The PDK used here is IHP SG13G2 with a modified .lib file: the timing, capacitance and power values were changed, while the .lef, .gds and wire RC files are unchanged. All results below are for the modified .lib, and differ from what the original PDK gives.

## src/rtl/tdm_pkg.sv

```systemverilog
// Shared constants and types for the four-channel TDM transmitter.
// Optional build macro TDM_MUX4_FIXED_PRIO_EN is consumed by rr_arbiter4.
package tdm_pkg;

    localparam int CH_NUM = 4;
    localparam int SEL_W  = 2;

    typedef logic [SEL_W-1:0] ch_idx_t;

    // Index reached by stepping 'step' channels forward from 'base', modulo CH_NUM.
    function automatic ch_idx_t ch_step(input ch_idx_t base, input int step);
        return ch_idx_t'((int'(base) + step) % CH_NUM);
    endfunction

endpackage

```

## src/rtl/tdm_mux4_if.sv

```systemverilog
// Channel-side handshake plus the sel/data/enable lane driven towards a demux1to4.
// WIDTH must match the WIDTH of the tdm_mux4 instance it is bound to.
interface tdm_mux4_if
    import tdm_pkg::*;
#(
    parameter int WIDTH = 1
) ();

    logic [CH_NUM*WIDTH-1:0] in_data;
    logic [CH_NUM-1:0]       in_valid;
    logic [CH_NUM-1:0]       in_ready;
    ch_idx_t                 sel;
    logic [WIDTH-1:0]        data;
    logic                    enable;

    modport master (
        output in_data, in_valid,
        input  in_ready, sel, data, enable
    );

    modport slave (
        input  in_data, in_valid,
        output in_ready, sel, data, enable
    );

endinterface

```

## src/rtl/rr_arbiter4.sv

```systemverilog
// Single-grant arbiter over four requests; round-robin by default,
// fixed priority (channel 3 highest) when TDM_MUX4_FIXED_PRIO_EN is defined.
module rr_arbiter4
    import tdm_pkg::*;
(
    input  logic              clk,
    input  logic              rst_n,
    input  logic [CH_NUM-1:0] req,
    output logic [CH_NUM-1:0] grant,
    output ch_idx_t           grant_idx
);

`ifdef TDM_MUX4_FIXED_PRIO_EN

    logic w_unused_clk_rst;
    assign w_unused_clk_rst = clk ^ rst_n;

    always_comb begin
        grant     = '0;
        grant_idx = '0;
        for (int i = 0; i < CH_NUM; i++) begin
            if (req[i]) begin
                grant_idx = ch_idx_t'(i);
            end
        end
        if (|req) begin
            grant[grant_idx] = 1'b1;
        end
    end

`else

    ch_idx_t r_ptr;

    // Search ptr+1, ptr+2, ptr+3, ptr; the first pending request wins.
    always_comb begin
        logic    w_found;
        ch_idx_t w_idx;
        grant     = '0;
        grant_idx = r_ptr;
        w_found   = 1'b0;
        w_idx     = r_ptr;
        for (int off = 1; off <= CH_NUM; off++) begin
            w_idx = ch_step(r_ptr, off);
            if (!w_found && req[w_idx]) begin
                w_found   = 1'b1;
                grant_idx = w_idx;
            end
        end
        if (w_found) begin
            grant[grant_idx] = 1'b1;
        end
    end

    always_ff @(posedge clk or negedge rst_n) begin
        if (!rst_n) begin
            r_ptr <= ch_idx_t'(CH_NUM - 1);
        end else if (|req) begin
            r_ptr <= grant_idx;
        end
    end

`endif

endmodule

```

## src/rtl/tdm_mux4.sv

```systemverilog
// Four-channel TDM transmitter: one-word buffer per channel, single-grant
// arbitration, registered sel/data/enable lane. See rr_arbiter4 for TDM_MUX4_FIXED_PRIO_EN.
module tdm_mux4
    import tdm_pkg::*;
#(
    parameter int WIDTH = 1
) (
    input  logic       clk,
    input  logic       rst_n,
    tdm_mux4_if.slave  bus
);

    logic [WIDTH-1:0]  r_hold [CH_NUM];
    logic [CH_NUM-1:0] r_full;
    ch_idx_t           r_sel;
    logic [WIDTH-1:0]  r_data;
    logic              r_enable;

    logic [CH_NUM-1:0] w_grant;
    logic [CH_NUM-1:0] w_ready;
    logic [CH_NUM-1:0] w_accept;
    ch_idx_t           w_grant_idx;
    logic [WIDTH-1:0]  w_in_word [CH_NUM];

    rr_arbiter4 u_arb (
        .clk       (clk),
        .rst_n     (rst_n),
        .req       (r_full),
        .grant     (w_grant),
        .grant_idx (w_grant_idx)
    );

    // A channel being served this cycle may refill on the same edge.
    assign w_ready      = ~r_full | w_grant;
    assign w_accept     = bus.in_valid & w_ready;
    assign bus.in_ready = w_ready;

    generate
        for (genvar gi = 0; gi < CH_NUM; gi++) begin : g_ch
            assign w_in_word[gi] = bus.in_data[gi*WIDTH +: WIDTH];

            always_ff @(posedge clk) begin
                if (w_accept[gi]) begin
                    r_hold[gi] <= w_in_word[gi];
                end
            end

            always_ff @(posedge clk or negedge rst_n) begin
                if (!rst_n) begin
                    r_full[gi] <= 1'b0;
                end else if (w_accept[gi]) begin
                    r_full[gi] <= 1'b1;
                end else if (w_grant[gi]) begin
                    r_full[gi] <= 1'b0;
                end
            end
        end
    endgenerate

    always_ff @(posedge clk or negedge rst_n) begin
        if (!rst_n) begin
            r_enable <= 1'b0;
            r_sel    <= '0;
            r_data   <= '0;
        end else if (|w_grant) begin
            r_enable <= 1'b1;
            r_sel    <= w_grant_idx;
            r_data   <= r_hold[w_grant_idx];
        end else begin
            r_enable <= 1'b0;
            r_data   <= '0;
        end
    end

    assign bus.sel    = r_sel;
    assign bus.data   = r_data;
    assign bus.enable = r_enable;

endmodule

```

## src/flat_wrapper.sv

```systemverilog
// flat-port wrapper written by rule: the top's interface ports become plain ports
module tdm_mux4_flat import tdm_pkg::*;
#(
    parameter int WIDTH = 1
)
  (clk, rst_n, bus_in_data, bus_in_valid, bus_in_ready, bus_sel, bus_data, bus_enable);
  tdm_mux4_if #(.WIDTH(WIDTH)) bus_i ();
  input  logic clk;
  input  logic rst_n;
  input wire logic [$bits(bus_i.in_data)-1:0] bus_in_data;
  input wire logic [$bits(bus_i.in_valid)-1:0] bus_in_valid;
  output wire logic [$bits(bus_i.in_ready)-1:0] bus_in_ready;
  output wire logic [$bits(bus_i.sel)-1:0] bus_sel;
  output wire logic [$bits(bus_i.data)-1:0] bus_data;
  output wire logic [$bits(bus_i.enable)-1:0] bus_enable;
  assign bus_i.in_data = bus_in_data;
  assign bus_i.in_valid = bus_in_valid;
  assign bus_in_ready = bus_i.in_ready;
  assign bus_sel = bus_i.sel;
  assign bus_data = bus_i.data;
  assign bus_enable = bus_i.enable;
  tdm_mux4 #(.WIDTH(WIDTH)) u_core (.clk(clk), .rst_n(rst_n), .bus(bus_i));
endmodule
```

## config.mk

```make
export PLATFORM = ihp-sg13g2
export DESIGN_NAME = tdm_mux4_flat
export DESIGN_NICKNAME = d
export VERILOG_FILES = /design/src/rtl/tdm_pkg.sv /design/src/rtl/tdm_mux4_if.sv /design/src/rtl/rr_arbiter4.sv /design/src/rtl/tdm_mux4.sv /design/src/flat_wrapper.sv
export SDC_FILE = /design/constraint.sdc
export NUM_CORES = 1
export LEC_CHECK = 0
export BUFFER_PORTS_ARGS = -buffer_cell sg13g2_buf_2
export CAP_MARGIN = 20
export CELL_PAD_IN_SITES_DETAIL_PLACEMENT = 1
export CELL_PAD_IN_SITES_GLOBAL_PLACEMENT = 1
export CORE_AREA = 20 20 83 86
export DETAILED_ROUTE_END_ITERATION = 10
export DIE_AREA = 0 0 103 106
export LIB_FILES = /design/modified/sg13g2_stdcell_typ_1p20V_25C.lib
export PLACE_DENSITY_LB_ADDON = 0.15
export SLEW_MARGIN = 0
export SYNTH_ARGS = -nofsm -noshare
export SYNTH_HDL_FRONTEND = slang
export SYNTH_SLANG_ARGS = --single-unit
```

## constraint.sdc

```tcl
create_clock -name clk -period 1.3 [get_ports clk]
set_input_delay 0.13 -clock clk [delete_from_list [all_inputs] [get_ports clk]]
set_output_delay 0.13 -clock clk [all_outputs]
set_load 0.1 [all_outputs]
```

## ihp-sg13g2_excerpts/config.mk

```make
# Excerpt of ihp-sg13g2/config.mk
# A value set with ?= is a default, which the design's own settings replace.
export DONT_USE_CELLS += \
sg13g2_lgcp_1 \
sg13g2_sighold \
sg13g2_slgcp_1 \
sg13g2_dfrbp_2
export IO_PLACER_V ?= Metal2
export IO_PLACER_H ?= Metal3
export CORE_MARGIN ?= 17.5
export PLACE_DENSITY ?= 0.65
export MIN_ROUTING_LAYER    ?= Metal2
export MAX_ROUTING_LAYER    ?= Metal5
```

## ihp-sg13g2_excerpts/tech.lef

```lef
# Excerpt of ihp-sg13g2/lef/sg13g2_tech.lef
LAYER Metal2
  TYPE ROUTING ;
  DIRECTION VERTICAL ;
  PITCH 0.48 ;
  WIDTH 0.20 ;
END Metal2
LAYER Metal3
  TYPE ROUTING ;
  DIRECTION HORIZONTAL ;
  PITCH 0.42 ;
  WIDTH 0.20 ;
END Metal3
LAYER Metal4
  TYPE ROUTING ;
  DIRECTION VERTICAL ;
  PITCH 0.48 ;
  WIDTH 0.20 ;
END Metal4
LAYER Metal5
  TYPE ROUTING ;
  DIRECTION HORIZONTAL ;
  PITCH 0.42 ;
  WIDTH 0.20 ;
END Metal5
# Excerpt of ihp-sg13g2/lef/sg13g2_stdcell.lef
SITE CoreSite
  CLASS CORE ;
  SIZE 0.48 BY 3.78 ;
END CoreSite
```

## ihp-sg13g2_excerpts/setRC.tcl

```tcl
# Excerpt of ihp-sg13g2/setRC.tcl
# Resistance in kohm and capacitance in pF, per um of wire. Final timing uses extracted values instead.
set_layer_rc -layer Metal2 -resistance 2.53519E-03 -capacitance 1.69121E-04
set_layer_rc -layer Metal3 -resistance 1.54329E-03 -capacitance 1.82832E-04
set_layer_rc -layer Metal4 -resistance 6.31424E-04 -capacitance 1.66454E-04
set_layer_rc -layer Metal5 -resistance 6.84051E-04 -capacitance 8.57431E-05
set_wire_rc -signal -resistance 2.07259E-03 -capacitance 1.73072E-04
set_wire_rc -clock -resistance 2.48603E-03 -capacitance 1.44812E-04
```

## ihp-sg13g2_excerpts/modified/cells.lib

```liberty
/* Modified .lib (not the original IHP SG13G2 values) */
/* An excerpt, not the whole library; the values are the modified ones that the flow read. Cells:
   for some kinds of gate, the type with the most total area after synthesis of run 1. Some cells of
   the worst setup path after synthesis of run 1 are included. Some of that path's arcs have their
   delay table, with only the index points near the path's slews and loads. Of an arc's conditions,
   only those that set its delay on the path are kept. Further tables are examples, with their first
   few index points only. Other cells, attributes and tables are omitted. */
/* /design/modified/sg13g2_stdcell_typ_1p20V_25C.lib (modified) */
library (sg13g2_stdcell_typ_1p20V_25C) {
  delay_model : table_lookup;
  capacitive_load_unit (1,pf);
  leakage_power_unit : "1pW";
  time_unit : "1ns";
  voltage_unit : "1V";
  nom_voltage : 1.2;
  power_lut_template (POWER_7x7ds1) {
    variable_1 : input_transition_time;
    variable_2 : total_output_net_capacitance;
  }
  lu_table_template (TIMING_DELAY_7x7ds1) {
    variable_1 : input_net_transition;
    variable_2 : total_output_net_capacitance;
  }
  power_lut_template (passive_POWER_7x1ds1) {
    variable_1 : input_transition_time;
  }
  cell (sg13g2_a221oi_1) {
    area : 14.5152;
    cell_leakage_power : 173.642;
    pin (Y) {
      direction : "output";
      function : "!((A1*A2)+(B1*B2)+C1)";
    }
    pin (A1) {
      direction : "input";
      capacitance : 0.00332254;
    }
    pin (A2) {
      direction : "input";
      capacitance : 0.00336277;
    }
    pin (B1) {
      direction : "input";
      capacitance : 0.00327547;
    }
    pin (B2) {
      direction : "input";
      capacitance : 0.00338306;
    }
    pin (C1) {
      direction : "input";
      capacitance : 0.00319861;
    }
  }
  cell (sg13g2_a22oi_1) {
    area : 10.8486;
    pin (Y) {
      direction : "output";
      function : "!((A1*A2)+(B1*B2))";
      timing () {
        related_pin : "A2";
        timing_sense : negative_unate;
        timing_type : combinational;
        when : "(A1 * B1)";
        cell_rise (TIMING_DELAY_7x7ds1) {
          index_1 ("0.0186, 0.0966, 0.174");
          index_2 ("0.001, 0.0234");
          values ( \
            "0.0368348, 0.115302", \
            "0.0548623, 0.135571", \
            "0.0661476, 0.152585" \
          );
        }
      }
    }
    pin (A1) {
      direction : "input";
      capacitance : 0.00347604;
    }
    pin (A2) {
      direction : "input";
      capacitance : 0.00346717;
    }
    pin (B1) {
      direction : "input";
      capacitance : 0.00340241;
    }
    pin (B2) {
      direction : "input";
      capacitance : 0.00337724;
    }
  }
  cell (sg13g2_and2_1) {
    area : 9.072;
    cell_leakage_power : 224.304;
    pin (X) {
      direction : "output";
      function : "(A*B)";
      timing () {
        related_pin : "A";
        timing_sense : positive_unate;
        timing_type : combinational;
        cell_rise (TIMING_DELAY_7x7ds1) {
          index_1 ("0.0186, 0.0966, 0.174");
          index_2 ("0.001, 0.0234, 0.039");
          values ( \
            "0.0616567, 0.125626, 0.16627", \
            "0.0915931, 0.156468, 0.197041", \
            "0.111238, 0.176881, 0.217665" \
          );
        }
      }
    }
    pin (A) {
      direction : "input";
      capacitance : 0.00274596;
    }
    pin (B) {
      direction : "input";
      capacitance : 0.00273901;
    }
  }
  cell (sg13g2_dfrbpq_1) {
    area : 48.9888;
    cell_leakage_power : 837.246;
    pin (Q) {
      direction : "output";
      function : "IQ";
      timing () {
        related_pin : "CLK";
        timing_sense : non_unate;
        timing_type : rising_edge;
        cell_rise (TIMING_DELAY_7x7ds1) {
          index_1 ("0.0186, 0.0966");
          index_2 ("0.0234, 0.039");
          values ( \
            "0.170598, 0.203951", \
            "0.199971, 0.233413" \
          );
        }
      }
    }
    pin (CLK) {
      direction : "input";
      capacitance : 0.00265889;
      internal_power () {
        rise_power (passive_POWER_7x1ds1) {
          index_1 ("0.0186, 0.0966");
          values ( \
            "0.00673855, 0.0065029" \
          );
        }
      }
    }
    pin (D) {
      direction : "input";
      capacitance : 0.00136284;
    }
    pin (RESET_B) {
      direction : "input";
      capacitance : 0.00488319;
    }
    ff (IQ,IQN) {
      clear : "RESET_B'";
      clocked_on : "CLK";
      next_state : "D";
    }
  }
  cell (sg13g2_inv_1) {
    area : 5.4432;
    cell_leakage_power : 59.853;
    pin (Y) {
      direction : "output";
      function : "!(A)";
      timing () {
        related_pin : "A";
        timing_sense : negative_unate;
        timing_type : combinational;
        cell_rise (TIMING_DELAY_7x7ds1) {
          index_1 ("0.0186, 0.0966, 0.174");
          index_2 ("0.001, 0.0234, 0.039");
          values ( \
            "0.0119275, 0.0492402, 0.0743195", \
            "0.0231034, 0.0738798, 0.0999584", \
            "0.0286864, 0.0933974, 0.122517" \
          );
        }
      }
    }
    pin (A) {
      direction : "input";
      capacitance : 0.00232263;
    }
  }
  cell (sg13g2_mux2_1) {
    area : 18.144;
    cell_leakage_power : 214.315;
    pin (X) {
      direction : "output";
      function : "(!S*A0)+(S*A1)";
      internal_power () {
        related_pin : "S";
        rise_power (POWER_7x7ds1) {
          index_1 ("0.0186, 0.0966");
          index_2 ("0.001, 0.0234");
          values ( \
            "0.0087137, 0.00907908", \
            "0.00862601, 0.00897286" \
          );
        }
      }
    }
    pin (A0) {
      direction : "input";
      capacitance : 0.00291958;
    }
    pin (A1) {
      direction : "input";
      capacitance : 0.00302884;
    }
    pin (S) {
      direction : "input";
      capacitance : 0.00530283;
    }
  }
  cell (sg13g2_mux2_2) {
    area : 19.9584;
    pin (X) {
      direction : "output";
      function : "(!S*A0)+(S*A1)";
      timing () {
        related_pin : "S";
        timing_sense : negative_unate;
        timing_type : combinational;
        when : "(A0 * !A1)";
        cell_fall (TIMING_DELAY_7x7ds1) {
          index_1 ("0.0186, 0.0966");
          index_2 ("0.001, 0.0468");
          values ( \
            "0.148763, 0.221855", \
            "0.179785, 0.253112" \
          );
        }
      }
    }
    pin (A0) {
      direction : "input";
      capacitance : 0.00291068;
    }
    pin (A1) {
      direction : "input";
      capacitance : 0.00301903;
    }
    pin (S) {
      direction : "input";
      capacitance : 0.00529429;
    }
  }
  cell (sg13g2_nand2_1) {
    area : 7.2576;
    cell_leakage_power : 141.367;
    pin (Y) {
      direction : "output";
      function : "!(A*B)";
      timing () {
        related_pin : "B";
        timing_sense : negative_unate;
        timing_type : combinational;
        cell_fall (TIMING_DELAY_7x7ds1) {
          index_1 ("0.0186, 0.0966, 0.174, 0.3294, 0.6408");
          index_2 ("0.001, 0.0234, 0.039");
          values ( \
            "0.0185823, 0.0679328, 0.101685", \
            "0.031638, 0.0874818, 0.12165", \
            "0.0392047, 0.10407, 0.139921", \
            "0.0489365, 0.131221, 0.171558", \
            "0.0618643, 0.173466, 0.223154" \
          );
        }
      }
      internal_power () {
        related_pin : "B";
        rise_power (POWER_7x7ds1) {
          index_1 ("0.0186, 0.0966");
          index_2 ("0.001, 0.0234, 0.039");
          values ( \
            "0.00149616, 0.00160932, 0.00159039", \
            "0.00137915, 0.00150491, 0.00150889" \
          );
        }
      }
    }
    pin (A) {
      direction : "input";
      capacitance : 0.0031168;
    }
    pin (B) {
      direction : "input";
      capacitance : 0.00321637;
    }
  }
  cell (sg13g2_nor2_1) {
    area : 7.2576;
    cell_leakage_power : 103.654;
    pin (Y) {
      direction : "output";
      function : "!(A+B)";
      timing () {
        related_pin : "A";
        timing_sense : negative_unate;
        timing_type : combinational;
        cell_rise (TIMING_DELAY_7x7ds1) {
          index_1 ("0.0186, 0.0966");
          index_2 ("0.001, 0.0234, 0.039");
          values ( \
            "0.0314609, 0.129688, 0.197022", \
            "0.049208, 0.15303, 0.220591" \
          );
        }
      }
    }
    pin (A) {
      direction : "input";
      capacitance : 0.00261498;
    }
    pin (B) {
      direction : "input";
      capacitance : 0.00251039;
    }
  }
  cell (sg13g2_o21ai_1) {
    area : 9.072;
    cell_leakage_power : 215.288;
    pin (Y) {
      direction : "output";
      function : "!((A1+A2)*B1)";
      timing () {
        related_pin : "A2";
        timing_sense : negative_unate;
        timing_type : combinational;
        cell_rise (TIMING_DELAY_7x7ds1) {
          index_1 ("0.0186, 0.0966");
          index_2 ("0.0648, 0.108, 0.18");
          values ( \
            "0.270598, 0.430517, 0.697108", \
            "0.290091, 0.450378, 0.716942" \
          );
        }
      }
    }
    pin (A1) {
      direction : "input";
      capacitance : 0.00377614;
    }
    pin (A2) {
      direction : "input";
      capacitance : 0.00374147;
    }
    pin (B1) {
      direction : "input";
      capacitance : 0.00359479;
    }
  }
  cell (sg13g2_or2_2) {
    area : 10.8864;
    cell_leakage_power : 282.44;
    pin (X) {
      direction : "output";
      function : "(A+B)";
      timing () {
        related_pin : "A";
        timing_sense : positive_unate;
        timing_type : combinational;
        cell_rise (TIMING_DELAY_7x7ds1) {
          index_1 ("0.0186, 0.0966");
          index_2 ("0.001, 0.0468, 0.078");
          values ( \
            "0.0459384, 0.095349, 0.12547", \
            "0.0746042, 0.124545, 0.154655" \
          );
        }
      }
    }
    pin (A) {
      direction : "input";
      capacitance : 0.00230872;
    }
    pin (B) {
      direction : "input";
      capacitance : 0.00214661;
    }
  }
  cell (sg13g2_tiehi) {
    area : 7.2576;
    cell_leakage_power : 59.8081;
    pin (L_HI) {
      direction : "output";
      function : "1";
    }
  }
}
```

The following results are with the modified .lib, not the original.
* Word-level counts from Yosys, hierarchy flattened
Memories as Yosys holds them, arrays and structs flattened. Cells that the tools add are included.
Word-level totals: register bits 10, bits in latches 0, memory bits (writable) 4, memory bits (read-only) 0, input port bits 10, output and inout port bits 8, word-level logic and storage cells 72, memories kept 1
Cells by class: add/sub/neg operators 4, multiply operators 0, div/mod/pow operators 0, $lt $le $gt $ge 6, equality and inequality tests 0, shift operators 0, muxes and demuxes 37, bitwise logic cells 3, reductions and logical operators 13
Memories:
- u_core.r_hold | depth 4, bits a word 1, rd ports 1, clocked after memory_dff 0, write ports 4, RTL line tdm_mux4.sv:13 | logic [WIDTH-1:0] r_hold [CH_NUM];
Operators by type and width (number):
- 2-to-1 mux 1 bit | 27
- less-than comparator 2 x 3 -> 1 bit (second input constant) | 5
- binary-select mux 1 bit (select 2 bit) | 4
- 2-to-1 mux 2 bit | 4
- nonzero test 2 bit | 4
- OR reduction 4 bit | 2
- adder 2 x 1 -> 2 bit (second input constant) | 2
- adder 2 bit (second input constant) | 2
- AND 4 bit | 1
- logical AND 1 bit | 4
- 2-to-1 mux 4 bit | 1
- NOT 4 bit | 1
- OR 4 bit | 1
- logical NOT 1 bit | 3
- demux 1 bit (select 2 bit) | 1
- greater-or-equal comparator 2 x 1 -> 1 bit (second input constant) | 1

* Depth between registers and ports, before layout
Gate-level depths: netlist of run 1.
depth after elaboration 22, depth in mapped cells 6, mapped depth without buffers 6

* Hierarchy
From an unflattened synthesis of run 1, not the netlist that was laid out.
Unflattened totals: cell total of the unflattened synthesis 79, area, all modules 1408.0 sq um
By module, submodules not included:
- tdm_mux4 | instances 1, cells an instance 35, area each 880.0 sq um, sequential area each 587.9 sq um
- rr_arbiter4 | instances 1, cells an instance 44, area each 528.0 sq um, sequential area each 98.0 sq um

* Worst setup path before layout of run 1
Ideal clock, no wire load.
kind reg-to-reg, start register u_core.u_arb.r_ptr[1], end register u_core.r_full[0], library setup time 0.097 ns, data arrival time 0.967 ns, required time 1.203 ns, slack 0.236 ns, cell stages (with the launch flop) 6, path buffers 0, cells stage by stage dfrbpq_1 mux2_2 a22oi_1 nand2_1 o21ai_1 nand2_1
On the way: word-level cells in the longest chain between the ends 21, elaborated cells on any way between the ends 36, classes of those cells add/sub (4); order compare (2); mux (20); bitwise (2); reduce/logical (8)
RTL lines:
- start: declaration | RTL line rr_arbiter4.sv:33 | ch_idx_t r_ptr;
- start signal: assignment | RTL line rr_arbiter4.sv:57 | r_ptr <= ch_idx_t'(CH_NUM - 1);
- start signal: assignment | RTL line rr_arbiter4.sv:59 | r_ptr <= grant_idx;
- adder 2 x 1 -> 2 bit | RTL line tdm_pkg.sv:12 | return ch_idx_t'((int'(base) + step) % CH_NUM);
- binary-select mux 1 bit (select 2 bit) | RTL line rr_arbiter4.sv:45 | if (!w_found && req[w_idx]) begin
- 2-to-1 mux 1 bit (not written as such) | RTL line rr_arbiter4.sv:45
- 2-to-1 mux 1 bit | RTL line rr_arbiter4.sv:45
- logical NOT 1 bit | RTL line rr_arbiter4.sv:45
- logical AND 1 bit | RTL line rr_arbiter4.sv:45
- 2-to-1 mux 1 bit | RTL line rr_arbiter4.sv:45
- logical NOT 1 bit | RTL line rr_arbiter4.sv:45
- (+6 left out)
- logical AND 1 bit (not written as such) | RTL line rr_arbiter4.sv:51 | grant[grant_idx] = 1'b1;
- 2-to-1 mux 1 bit (not written as such) | RTL line rr_arbiter4.sv:51
- demux 1 bit (select 2 bit) | RTL line rr_arbiter4.sv:51
- 2-to-1 mux 4 bit (*) | RTL line rr_arbiter4.sv:50 | if (w_found) begin
- OR 4 bit (*) | RTL line tdm_mux4.sv:34 | assign w_ready = ~r_full | w_grant;
- named net bus_in_ready[0] | RTL line flat_wrapper.sv:12 | output wire logic [$bits(bus_i.in_ready)-1:0] bus_in_ready;
- AND 4 bit (*) | RTL line tdm_mux4.sv:35 | assign w_accept = bus.in_valid & w_ready;
- 2-to-1 mux 1 bit / nonzero test 2 bit (equally long branches)
- end signal: indexed assignment | RTL line tdm_mux4.sv:50 | r_full[gi] <= 1'b0;
- end signal: indexed assignment | RTL line tdm_mux4.sv:52 | r_full[gi] <= 1'b1;
- end signal: indexed assignment | RTL line tdm_mux4.sv:54 | r_full[gi] <= 1'b0;
- end: declaration | RTL line tdm_mux4.sv:14 | logic [CH_NUM-1:0] r_full;
The timed path passes the listed nets; every way through them passes the cells marked *. The select of a mux whose other input is x is not followed. A chain may end at the register's enable or synchronous reset.

* Final worst setup path of run 1
start register u_core.u_arb.r_ptr[1], end output bus_in_ready[0]
On the way: word-level cells in the longest chain between the ends 19, elaborated cells on any way between the ends 33, classes of those cells add/sub (4); order compare (2); mux (19); bitwise (1); reduce/logical (7)
RTL lines (RTL line):
- adder 2 x 1 -> 2 bit | tdm_pkg.sv:12
- binary-select mux 1 bit (select 2 bit) | rr_arbiter4.sv:45
- 2-to-1 mux 1 bit (not written as such) | rr_arbiter4.sv:45
- 2-to-1 mux 1 bit | rr_arbiter4.sv:45
- logical NOT 1 bit | rr_arbiter4.sv:45
- logical AND 1 bit | rr_arbiter4.sv:45
- 2-to-1 mux 1 bit | rr_arbiter4.sv:45
- logical NOT 1 bit | rr_arbiter4.sv:45
- (+3 left out)
- logical AND 1 bit | rr_arbiter4.sv:45
- 2-to-1 mux 2 bit | rr_arbiter4.sv:45
- less-than comparator 2 x 3 -> 1 bit (not written as such) / greater-or-equal comparator 2 x 1 -> 1 bit (equally long branches) | rr_arbiter4.sv:51
- logical AND 1 bit (not written as such) | rr_arbiter4.sv:51
- 2-to-1 mux 1 bit (not written as such) | rr_arbiter4.sv:51
- demux 1 bit (select 2 bit) | rr_arbiter4.sv:51
- 2-to-1 mux 4 bit (*) | rr_arbiter4.sv:50
- OR 4 bit (*) | tdm_mux4.sv:34
- end: declaration | flat_wrapper.sv:12
Every way passes the cells marked *; elsewhere a longest branch is shown, timed or not. The select of a mux whose other input is x is not followed.

* Cells and area after synthesis of run 1, for the excerpt's cell types
Cells by type:
- dfrbpq_1 | number 14, area 685.8 sq um
- mux2_1 | number 4, area 72.6 sq um
- nand2_1 | number 7, area 50.8 sq um
- o21ai_1 | number 5, area 45.4 sq um
- inv_1 | number 8, area 43.5 sq um
- a221oi_1 | number 2, area 29.0 sq um
- nor2_1 | number 4, area 29.0 sq um
- a22oi_1 | number 2, area 21.7 sq um
- mux2_2 | number 1, area 20.0 sq um
- and2_1 | number 2, area 18.1 sq um
- or2_2 | number 1, area 10.9 sq um
- tiehi | number 1, area 7.3 sq um
- types not in the excerpt (13) | number 20, area 232.2 sq um
- total | number 71, area 1266.4 sq um

* Worst setup path after synthesis of run 1, arc by arc
Ideal clock, no wire load.
Start of the path: kind reg-to-reg, launch clock arrival 0.0000 ns
Arcs:
- dfrbpq_1 | timing arc CLK to Q, edges rise to rise, slew at the input 0.0000 ns, load 0.0272 pF, arc delay 0.1716 ns
- mux2_2 | timing arc S to X, edges rise to fall, slew at the input 0.0910 ns, load 0.0068 pF, arc delay 0.1868 ns
- a22oi_1 | timing arc A2 to Y, edges fall to rise, slew at the input 0.0397 ns, load 0.0068 pF, arc delay 0.0622 ns
- nand2_1 | timing arc B to Y, edges rise to fall, slew at the input 0.0586 ns, load 0.0171 pF, arc delay 0.0631 ns
- o21ai_1 | timing arc A2 to Y, edges fall to rise, slew at the input 0.0575 ns, load 0.1033 pF, arc delay 0.4232 ns
- nand2_1 | timing arc B to Y, edges rise to fall, slew at the input 0.5522 ns, load 0.0014 pF, arc delay 0.0599 ns
End of the path: data arrival time 0.9668 ns, required time 1.2028 ns, slack 0.2361 ns

The following results are with the modified .lib, not the original.
==> summary.md, run 1 <==
| Metric | Value |
|---|---|
| Initial DRT Pass Iterations | `4` |
| Wire per inst | `25.0 µm` |
| Routing usage on Metal4 | `0` |
| Critical path cell sequence | `buf_1, and3_1, nor3_2, or2_2, o21ai_1, buf_2` |
| Largest net degree at the start of global routing | `9` |
| Metal3 Track Usage GR | `0.0481` |
| Period utilization | `0.818` |
| Number of CTS-inserted buffers | `3` |
| Post-Syn Area | `1270 µm²` |
| Post-synth cell types | `25` |
| Busiest grt layer | `Metal2` |
| Buf+Inv Stages, Crit Path | `2` |
| Initial antenna violation count | `0` |
| Die X | `103 µm` |
| Routed wl Metal3 | `992 µm` |
| Routed wl Metal4 | `53 µm` |
| Port Buf Inserts | `17` |
| Final worst path period need | `1.06 ns` |
| Final WL | `approximately 2400 µm` |
| Max-fanout violation count | `0` |
| Share of cells above drive strength 1 | `0.247` |
| Tapcells | `0` |
| Crit end category | `output port` |
| Vias in the first global route | `591` |
| RSZ-0062 raised after global routing | `false` |
| Root Buffer Master | `buf_2` |
| Metal2 wire length | `1380 µm` |
| DP HPWL | `approximately 1900 µm` |
| DIE AREA | `approximately 11000 µm²` |
| Skew-Pair Late Insertion Delay | `about 0.14 ns` |
| Crit path launch type | `flop` |
| H-Tree Depth | `1` |
| Hold Fails Final Rpt | `0` |
| Overflow after GRT | `0` |
| RD Place Congestion | `between 0.4 and 0.5` |
| Crit Path Class | `reg2out` |
| Via-per-instance ratio | `5.79` |
| Critical path's top delay family | `buffers and inverters` |
| #FFs+latches synth | `14` |
| CP max-delay cell | `buf_2` |
| Site row count | `16` |
| First-pass GRT wire length | `around 3800 µm` |
| Detailed-route DRC error count | `0` |
| Syn Inst Count | `71` |
| Hold Path Class | `in2reg` |
| Die Y | `106 µm` |
| GRT Overall Usage | `0.0332` |
| Worst-case clock skew | `about 0.007 ns` |
| Hold_buf cts | `0` |
| Final setup fails | `0` |
| Req. time, crit path | `1.17 ns` |
| Max-Cap Viols | `0` |
| Antenna diodes | `0` |
| Peak fanout along the critical path | `6` |
| CTS resizes | `0` |
| Status | `finished clean` |
| Critical path arrival | `around 0.93 ns` |
| Avg Cell Area, Syn | `between 15 and 20 µm²` |
| Initial DRC count | `53` |
| Area Overhead vs Synth | `17.8%` |
| GR Util Metal2 | `0.0915` |
| Crit-path max cell delay | `between 0.15 and 0.2 ns` |
| Worst-path clk slew | `roughly 0.070 ns` |
| Core area | `3770 µm²` |
| Clk sinks | `14` |
| Syn. warnings | `1` |
| Max frequency | `approximately 940 MHz` |
| Setup TNS | `0 ns` |
| Initial core utilization | `0.336` |
| Vias | `about 560` |
| Max Slew Vio Count | `0` |
| CTS tree | `built` |
| Slew margin rel. | `0.917` |
| Clk buf depth | `2` |
| I/O pin total | `18` |
| Tightest Pin Transition | `0.208 ns` |
| Final net count | `109` |
| Seq/Total Area, Yosys | `0.542` |
| Final ANT Viol Nets | `0` |
| Setup bufs post-CTS | `0` |
-- routing by layer --
layer   vias up  share of wire
Metal5        -              0
Metal4        0          0.022
Metal3       14           0.41
Metal2      241           0.57
Metal1      307              -
-- cell type report --
type	count	area, µm²
Timing Repair Buffer	20	176
Tie cell	4	29.0
Clock buffer	3	27.2
Inverter	9	54.4
Fill cell	280	2280
Sequential cell	14	686
Multi-Input combinational cell	47	519
-- stage by stage --
stage	utilization	std cells	area, µm²	hold slack (ns)	setup WS (ns)
after global routing	0.395	97	1490	0.0771	0.165
after CTS	0.395	97	1490	0.0879	0.233
after detailed placement	0.388	94	1460	0.196	0.404
final	0.395	97	1490	0.0915	0.237
after floorplan	-	74	1290	0.188	0.236
after global placement	0.388	94	1460	0.203	0.394
-- cell families (layout without fill, tap and decap cells) --
family,after synthesis,in the layout,synth area share
other,1,4,0.00573
muxes,6,6,0.103
DFF,14,14,0.542
and+or+nand+nor,28,28,0.199
AOI/OAI and AO/OA,13,13,0.107
buffers and inverters,9,32,0.0430
-- flip-flops by register name, indices dropped and copies added, names as in the netlist --
signal and cells:
u_core.r_hold 4, u_core.u_arb.r_ptr 2, u_core.bus.sel 2, u_core.bus.enable 1
u_core.r_full 4, u_core.bus.data 1
-- cells in the final DEF, fill, tap and decap left out, types with 2 or more instances in the layout --
cell      instances
buf_2            20
mux2_1            4
nand3_1           2
nand2b_1          4
a21oi_1           3
o21ai_1           5
nor2_1            4
tiehi             4
buf_1             3
nand4_1           2
dfrbpq_1         14
and2_1            2
a22oi_1           2
inv_1             8
a221oi_1          2
nand2_1           7
-- synth_stat cells (all sizes together) --
library cell	count	share of area
nor4	1	0.0086
dfrbpq	14	0.54
o21ai	5	0.036
nand2	7	0.040
tiehi	1	0.0057
a21o	1	0.010
nand3	2	0.014
nor3	2	0.020
inv	9	0.043
a22oi	2	0.017
nor2	4	0.023
and3	1	0.010
and2	2	0.014
or2	2	0.016
a21oi	3	0.021
a221oi	2	0.023
mux4	1	0.030
nor2b	1	0.0072
nand2b	4	0.029
nand4	2	0.017
mux2	5	0.073
-- path summary, 6_finish.rpt --
kind / start / to / slack (ns) / depth (start not counted)
max: u_core.u_arb.r_ptr[1] / bus_in_ready[0] / 0.24 / 6
min: bus_in_valid[2] / u_core.r_full[2] / 0.09 / 2
max reg2reg: u_core.u_arb.r_ptr[1] / u_core.bus.data / 0.38 / 7
min reg2reg: u_core.bus.sel[1] / u_core.bus.sel[1] / 0.21 / 2
max in group asynchronous: rst_n / u_core.r_full[0] / 0.95 / 2
min in group asynchronous: rst_n / u_core.bus.data / 0.14 / 1
Power of run 1 is not shown: default switching activity piles up to over one toggle a cycle in this logic, so the estimate is an artifact.
==> run 2: changes to the inputs <==
--- a/config.mk
+++ b/config.mk
@@ -5,13 +5,14 @@
 export SDC_FILE = /design/constraint.sdc
 export NUM_CORES = 1
 export LEC_CHECK = 0
+export ABC_AREA = 1
 export BUFFER_PORTS_ARGS = -buffer_cell sg13g2_buf_2
 export CAP_MARGIN = 20
 export CELL_PAD_IN_SITES_DETAIL_PLACEMENT = 1
 export CELL_PAD_IN_SITES_GLOBAL_PLACEMENT = 1
-export CORE_AREA = 20 20 83 86
+export CORE_MARGIN = 20
+export CORE_UTILIZATION = 38
 export DETAILED_ROUTE_END_ITERATION = 10
-export DIE_AREA = 0 0 103 106
 export LIB_FILES = /design/modified/sg13g2_stdcell_typ_1p20V_25C.lib
 export PLACE_DENSITY_LB_ADDON = 0.15
 export SLEW_MARGIN = 0
==> constraint.sdc (replaced) <==
create_clock -name clk -period 0.9 [get_ports clk]
set_input_delay 0.09 -clock clk [delete_from_list [all_inputs] [get_ports clk]]
set_output_delay 0.09 -clock clk [all_outputs]
set_load 0.1 [all_outputs]
The following results are with the modified .lib, not the original.
==> run 2 against run 1 <==
Effect of this change: clock-buffer cell count unchanged; setup slack worse by 0.22 ns; via count up 42%; global-route usage up 0.96 points; critical endpoint is now bus_in_ready[3]; flip-flop and latch count unchanged; clock skew down 0.0045 ns; synthesized area up 28%; largest cell class is now multi-input combinational cells.
==> summary.md, run 2 <==
| Metric | Value |
|---|---|
| Status | `finished clean (unchanged)` |
| Antenna diodes | `0 (unchanged)` |
| Share of cells above drive strength 1 | `0.438 (was 0.247)` |
| Clk sinks | `14 (unchanged)` |
| Most frequent cell after synthesis | `nand2_1 (was dfrbpq_1)` |
| Commonest non-fill, non-tap cell in the layout | `nand2_2 (was buf_2)` |
| Final setup fails | `0 (unchanged)` |
| Simple logic cell fraction of the synthesized area | `0.401 (was 0.199)` |
| Site row count | `16 (unchanged)` |
| Final ANT Viol Nets | `0 (unchanged)` |
| Critical path cell sequence | `buf_8, nand2_2, nand2_2, inv_2, nand2_2, nand2_2, inv_2, a21oi_2, nand2_1, nand2_2, nand2_2, nand2_2, buf_16 (was buf_1, and3_1, nor3_2, or2_2, o21ai_1, buf_2)` |
| Slew margin rel. | `0.927 (was 0.917)` |
| Cell taking the most area after synthesis | `dfrbpq_1 (unchanged)` |
| CP dominant cell by count | `nand2_2` |
| Worst hold path startpoint | `bus_in_data[3] (was bus_in_valid[2])` |
| Area Overhead vs Synth | `33.7% (was 17.8%)` |
| Period utilization | `0.978` |
| Detailed-route DRC error count | `0 (unchanged)` |
| DIE AREA | `11100 µm² (was 10900 µm²)` |
| Avg Cell Area, Syn | `13.8 µm² (was 17.8 µm²)` |
| Max-Cap Viols | `0 (unchanged)` |
| DP Area | `1840 µm² (was 1460 µm²)` |
| Final net count | `174 (was 109)` |
| Number of CTS-inserted buffers | `3 (unchanged)` |
| Worst-path clk slew | `0.06 ns (was 0.07 ns)` |
| Port Buf Inserts | `17 (unchanged)` |
| Syn. warnings | `1 (unchanged)` |
| Wire per inst | `20.7 µm (was 25.0 µm)` |
| CTS tree | `built (unchanged)` |
| Tightest Pin Transition | `0.183 ns (was 0.208 ns)` |
| Largest family of logic cells by synthesized area | `simple AND/OR/NAND/NOR gates (unchanged)` |
| Crit Path Class | `reg2out (unchanged)` |
| Crit path launch type | `flop (unchanged)` |
| Xor/xnor share of the synthesized area | `0 (unchanged)` |
| Peak fanout along the critical path | `5 (was 6)` |
| Metal2 wire length | `2220 µm (was 1380 µm)` |
| #FFs+latches synth | `14 (unchanged)` |
| Hold Path Class | `in2reg (unchanged)` |
| GRT Overall Usage | `0.0429 (was 0.0332)` |
| Hold Path Depth | `3 (was 2)` |
| Hold worst-path end | `u_core.r_hold[3] (was u_core.r_full[2])` |
| Req. time, crit path | `0.81 ns (was 1.17 ns)` |
| Critical path arrival | `0.79 ns (was 0.93 ns)` |
| Hold_buf cts | `0 (unchanged)` |
| Crit end category | `output port (unchanged)` |
| Initial DRC count | `45 (was 53)` |
| Largest net degree at the start of global routing | `9 (unchanged)` |
| Most instantiated cells after synthesis | `35 x nand2_1, 30 x nand2_2, 16 x inv_1 (was 14 x dfrbpq_1, 8 x inv_1, 7 x nand2_1)` |
| Initial antenna violation count | `0 (unchanged)` |
| Synth Flop Type | `dfrbpq_1 (unchanged)` |
| Final Cell Area | `2170 µm² (was 1490 µm²)` |
| RD Place Congestion | `0.513 (was 0.473)` |
| Routed wl Metal4 | `16 µm (was 53 µm)` |
| Initial core utilization | `0.415 (was 0.336)` |
| Worst reg2reg startpoint | `u_core.u_arb.r_ptr[0] (was u_core.u_arb.r_ptr[1])` |
| DP HPWL | `2560 µm (was 1950 µm)` |
| Worst-case clock skew | `0.00243 ns (was 0.00697 ns)` |
| Clk buf depth | `2 (unchanged)` |
| Via-per-instance ratio | `4.91 (was 5.79)` |
| Root Buffer Master | `buf_2 (unchanged)` |
| I/O pin total | `18 (unchanged)` |
| Most frequent cells in the layout | `37 x nand2_2, 28 x nand2_1, 18 x buf_2 (was 20 x buf_2, 14 x dfrbpq_1, 8 x inv_1)` |
| Post-Syn Area | `1630 µm² (was 1270 µm²)` |
| Max-fanout violation count | `0 (unchanged)` |
| Worst hold slack | `0.0590 ns (was 0.0915 ns)` |
| Reg-to-reg endpoint | `u_core.r_hold[2] (was u_core.bus.data)` |
| Final worst path period need | `0.880 ns` |
| CP max-delay cell | `dfrbpq_2 (was buf_2)` |
| Routed wl Metal3 | `1110 µm (was 992 µm)` |
| Skew-Pair Late Insertion Delay | `0.14 ns (about the same)` |
| Final WL | `3350 µm (was 2420 µm)` |
| First-pass GRT wire length | `5230 µm (was 3840 µm)` |
| Max Slew Vio Count | `0 (unchanged)` |
| Top-area cell type share of the netlist area | `0.422 (was 0.542)` |
| Compound-gate portion of the synthesized area | `0.0424 (was 0.107)` |
| Max frequency | `approximately 1100 MHz` |
| Initial DRT Pass Iterations | `4 (unchanged)` |
| Seq/Total Area, Yosys | `0.422 (was 0.542)` |
| Layout Utilization | `0.555 (was 0.395)` |
| Vias | `796 (was 562)` |
| Crit-path max cell delay | `0.19 ns (was 0.18 ns)` |
| Core area | `3920 µm² (was 3770 µm²)` |
| Die Y | `105 µm (was 106 µm)` |
| Vias in the first global route | `850 (was 591)` |
| Post-synthesis mux area share | `0.0223 (was 0.103)` |
| Reg2Reg Depth | `15 (was 7)` |
| Top post-synthesis cells by area | `dfrbpq_1 42%, nand2_2 20%, nand2_1 16% (was dfrbpq_1 54%, mux2_1 5.7%, nand2_1 4.0%)` |
| R2R Setup Slk | `0.05 ns (was 0.38 ns)` |
| Die X | `105 µm (was 103 µm)` |
| Syn Inst Count | `118 (was 71)` |
| Tapcells | `0 (unchanged)` |
| Post-synth cell types | `14 (was 25)` |
| RSZ-0062 raised after global routing | `true (was false)` |
| Largest regs | `u_core.r_full: 4 flops, u_core.r_hold: 4 flops (unchanged)` |
| Overflow after GRT | `0 (unchanged)` |
| H-Tree Depth | `1 (unchanged)` |
| Hold Fails Final Rpt | `0 (unchanged)` |
[run 2: logic make-up (layout without fill, tap and decap cells)]
| group | Yosys count | after routing |
|---|---|---|
| AOI/OAI and AO/OA | 7 | 7 |
| buffers and inverters | 21 | 62 |
| other | 1 | 4 |
| DFF | 14 | 14 |
| muxes | 2 | 2 |
| and+or+nand+nor | 73 | 73 |
[run 2: critical path: cells and delay by family (launching register included)]
kind,cells,cell delay (ns)
flops,1,0.19
compound gates,1,0.05
buf+inv,4,0.17
simple gates,8,0.24
[run 2: cell type report]
class | count | area [µm²]
Clock buffer | 3 | 27.2
Fill cell | 289 | 1750
Inverter | 20 | 134
Multi-Input combinational cell | 82 | 782
Sequential cell | 14 | 689
Tie cell | 4 | 29.0
Timing Repair Buffer | 39 | 512
[run 2: how the worst max path moves through the flow]
stage / endpoint / depth (start not counted) / slack (ns) / from
floorplan: u_core.r_hold[3] / 15 / 0.12 / u_core.u_arb.r_ptr[0]
global placement: bus_in_ready[3] / 12 / 0.09 / u_core.u_arb.r_ptr[0]
detailed placement: u_core.r_hold[1] / 15 / 0.05 / u_core.u_arb.r_ptr[0]
CTS: bus_in_ready[0] / 14 / -0.007 / u_core.u_arb.r_ptr[0]
global route: bus_in_ready[3] / 13 / -0.04 / u_core.u_arb.r_ptr[0]
finish: bus_in_ready[3] / 13 / 0.02 / u_core.u_arb.r_ptr[0]
[run 2: per-layer routing]
metal	global-route usage	vias to the layer above	share of wire
Metal1	-	450	-
Metal2	0.124	340	0.66
Metal3	0.0568	6	0.33
Metal4	0	0	0.0048
Metal5	0	-	0
[run 2: timing repair]
| item | 4_1_cts | 5_1_grt |
|---|---|---|
| gates resized for setup | 6 | 17 |
| endpoints found under the setup margin | 4 | 6 |
| pin swaps | 1 | 12 |
| setup buffers | 5 | 15 |
[run 2: stage by stage]
step           TNS [ns]  worst slack (ns)  instances
2_1_floorplan         0             0.121        121
3_3_place_gp          0            0.0903        140
3_5_place_dp          0            0.0453        140
4_1_cts        -0.00746          -0.00746        148
5_1_grt          -0.203           -0.0415        162
6_report              0            0.0199        162
Power of run 2 is left out for the same reason.
==> run 3: changes to the inputs <==
--- a/config.mk
+++ b/config.mk
@@ -15,6 +15,7 @@
 export DETAILED_ROUTE_END_ITERATION = 10
 export LIB_FILES = /design/modified/sg13g2_stdcell_typ_1p20V_25C.lib
 export PLACE_DENSITY_LB_ADDON = 0.15
+export SETUP_SLACK_MARGIN = 0.05
 export SLEW_MARGIN = 0
 export SYNTH_ARGS = -nofsm -noshare
 export SYNTH_HDL_FRONTEND = slang
The following results are with the modified .lib, not the original.
==> run 3 against run 2 <==
Effect of this change: utilization grew 2.8 points; die area unchanged; first-iteration DRC count is 20% lower; highest routed layer unchanged; non-clock buffer count increased by 7; critical path type unchanged; hold slack is essentially flat; clock-buffer cell count stayed put.
==> summary.md, run 3 (synthesis results as in run 2) <==
| Metric | Value |
|---|---|
| Status | `finished clean (unchanged)` |
| Final worst path period need | `0.872 ns (was 0.880 ns)` |
| Initial DRT Pass Iterations | `4 (unchanged)` |
| Clk sinks | `14 (unchanged)` |
| Max frequency | `1150 MHz (was 1140 MHz)` |
| Antenna diodes | `0 (unchanged)` |
| GRT Overall Usage | `0.0473 (was 0.0429)` |
| Max Slew Vio Count | `0 (unchanged)` |
| Worst slack at placement | `0.0453 ns (unchanged)` |
| CP dominant cell by count | `nand2_2 (unchanged)` |
| Hold_buf cts | `0 (unchanged)` |
| Final WL | `3640 µm (was 3350 µm)` |
| Area occupied by multi-input gates | `800 µm² (was 782 µm²)` |
| Overflow after GRT | `0 (unchanged)` |
| First-pass GRT wire length | `5690 µm (was 5230 µm)` |
| Crit end category | `output port (unchanged)` |
| Final WS setup | `0.0283 ns (was 0.0199 ns)` |
| DP HPWL | `2560 µm (unchanged)` |
| Crit path launch type | `flop (unchanged)` |
| Worst-case clock skew | `0.00277 ns (was 0.00243 ns)` |
| Buf+Inv Stages, Crit Path | `4 (unchanged)` |
| Detailed-route DRC error count | `0 (unchanged)` |
| DIE AREA | `11100 µm² (unchanged)` |
| Final ANT Viol Nets | `0 (unchanged)` |
| Slew margin rel. | `0.926 (was 0.927)` |
| Via-per-instance ratio | `5.08 (was 4.91)` |
| Vias in the first global route | `900 (was 850)` |
| Critical path's top delay family | `simple AND/OR/NAND/NOR gates (unchanged)` |
| Levels on crit path | `13 (unchanged)` |
| Max-Cap Viols | `0 (unchanged)` |
| Reg2Reg Depth | `18 (was 15)` |
| Skew-Pair Late Insertion Delay | `0.14 ns (about the same)` |
| Root Buffer Master | `buf_2 (unchanged)` |
| Clk buf depth | `2 (unchanged)` |
| Share of cells above drive strength 1 | `0.491 (was 0.438)` |
| Final net count | `181 (was 174)` |
| Critical path cell sequence | `buf_8, nand2_2, nand2_2, inv_2, nand2_2, nand2_2, inv_2, a21oi_2, nand2_2, nand2_2, nand2_2, nand2_2, buf_16 (was buf_8, nand2_2, nand2_2, inv_2, nand2_2, nand2_2, inv_2, a21oi_2, nand2_1, nand2_2, nand2_2, nand2_2, buf_16)` |
| Area Overhead vs Synth | `40.5% (was 33.7%)` |
| I/O pin total | `18 (unchanged)` |
| Period utilization | `0.969 (was 0.978)` |
| Critical path arrival | `0.78 ns (was 0.79 ns)` |
| Tightest Pin Transition | `0.186 ns (was 0.183 ns)` |
| Crit Path Class | `reg2out (unchanged)` |
| Commonest non-fill, non-tap cell in the layout | `nand2_2 (unchanged)` |
| Initial core utilization | `0.415 (unchanged)` |
| Worst hold path startpoint | `bus_in_data[3] (unchanged)` |
| H-Tree Depth | `1 (unchanged)` |
| Die Y | `105 µm (unchanged)` |
| Layout Utilization | `0.583 (was 0.555)` |
| Peak fanout along the critical path | `4 (was 5)` |
| Worst-path clk slew | `0.06 ns (about the same)` |
| Die X | `105 µm (unchanged)` |
| RD Place Congestion | `0.513 (unchanged)` |
| Wire per inst | `21.5 µm (was 20.7 µm)` |
| Reg area | `689 µm² (unchanged)` |
| Hold Path Depth | `3 (unchanged)` |
| Core area | `3920 µm² (unchanged)` |
| CP endpoint | `bus_in_ready[3] (unchanged)` |
| Tapcells | `0 (unchanged)` |
| Req. time, crit path | `0.81 ns (about the same)` |
| Worst hold slack | `0.0590 ns (about the same)` |
| Largest regs | `u_core.r_full: 4 flops, u_core.r_hold: 4 flops (unchanged)` |
| CP max-delay cell | `dfrbpq_2 (unchanged)` |
| Fillcell total | `280 (was 289)` |
| CP startpoint | `u_core.u_arb.r_ptr[0] (unchanged)` |
| Initial antenna violation count | `0 (unchanged)` |
| Max-fanout violation count | `0 (unchanged)` |
| Number of CTS-inserted buffers | `3 (unchanged)` |
| R2R Setup Slk | `0.04 ns (was 0.05 ns)` |
| Vias | `859 (was 796)` |
| Reg-to-reg endpoint | `u_core.r_full[1] (was u_core.r_hold[2])` |
| Port Buf Inserts | `17 (unchanged)` |
| Initial DRC count | `36 (was 45)` |
| Final setup fails | `0 (unchanged)` |
| RSZ-0062 raised after global routing | `true (unchanged)` |
| Most frequent cells in the layout | `42 x nand2_2, 23 x nand2_1, 21 x buf_2 (was 37 x nand2_2, 28 x nand2_1, 18 x buf_2)` |
| Largest net degree at the start of global routing | `9 (unchanged)` |
| Site row count | `16 (unchanged)` |
| CTS tree | `built (unchanged)` |
| Crit-path max cell delay | `0.19 ns (about the same)` |
| Hold Fails Final Rpt | `0 (unchanged)` |
| Worst reg2reg startpoint | `u_core.u_arb.r_ptr[0] (unchanged)` |
| Hold Path Class | `in2reg (unchanged)` |
## run 3: worst min-delay path by stage
stage	to
after detailed placement	u_core.r_hold[2]
after floorplan	u_core.r_full[0]
final	u_core.r_hold[3]
after global routing	u_core.r_hold[3]
after global placement	u_core.r_hold[2]
after CTS	u_core.r_hold[3]
## run 3: worst reg2reg max path, stage delays in order, from the launching register on
cell      delay [ns]
dfrbpq_2        0.19
buf_8           0.07
nand2_2         0.02
nand2_2         0.02
nand2_2         0.03
inv_2           0.02
nand3_1         0.04
nand2_1         0.02
inv_2           0.02
nand2_2         0.02
nand2_2         0.05
inv_4           0.02
nand2_2         0.02
nand2_2         0.03
buf_2           0.06
buf_8           0.05
nand2_2         0.03
buf_1           0.05
nand2_1         0.01
## run 3: final cells by class
cell class / instances / share of cell area
tie cells: 4 / 0.0127
multi-input cells: 82 / 0.350
repair buffers: 46 / 0.263
clock buffers: 3 / 0.0119
flip-flops and latches: 14 / 0.302
inverters: 20 / 0.0604
## run 3: repair_timing
| action | in CTS | in global routing |
|---|---|---|
| gates resized for setup | 21 | 16 |
| setup buffers | 18 | 9 |
| pin swaps | 6 | 9 |
| endpoints found under the setup margin | 7 | 13 |
## run 3: routing by layer
metal | global-route usage | vias up | wire length, µm
Metal3 | 0.0591 | 17 | 1220
Metal2 | 0.141 | 377 | 2320
Metal1 | - | 465 | -
Metal4 | 0 | 0 | 89
Metal5 | 0 | - | 0
## run 3: stage by stage
step	TNS, ns	instance area (µm²)	std cells
after floorplan	0	1650	121
after global placement	0	1840	140
after detailed placement	0	1840	140
after CTS	0	2160	161
after global routing	-0.182	2280	169
final	0	2280	169
Power of run 3 is left out for the same reason.
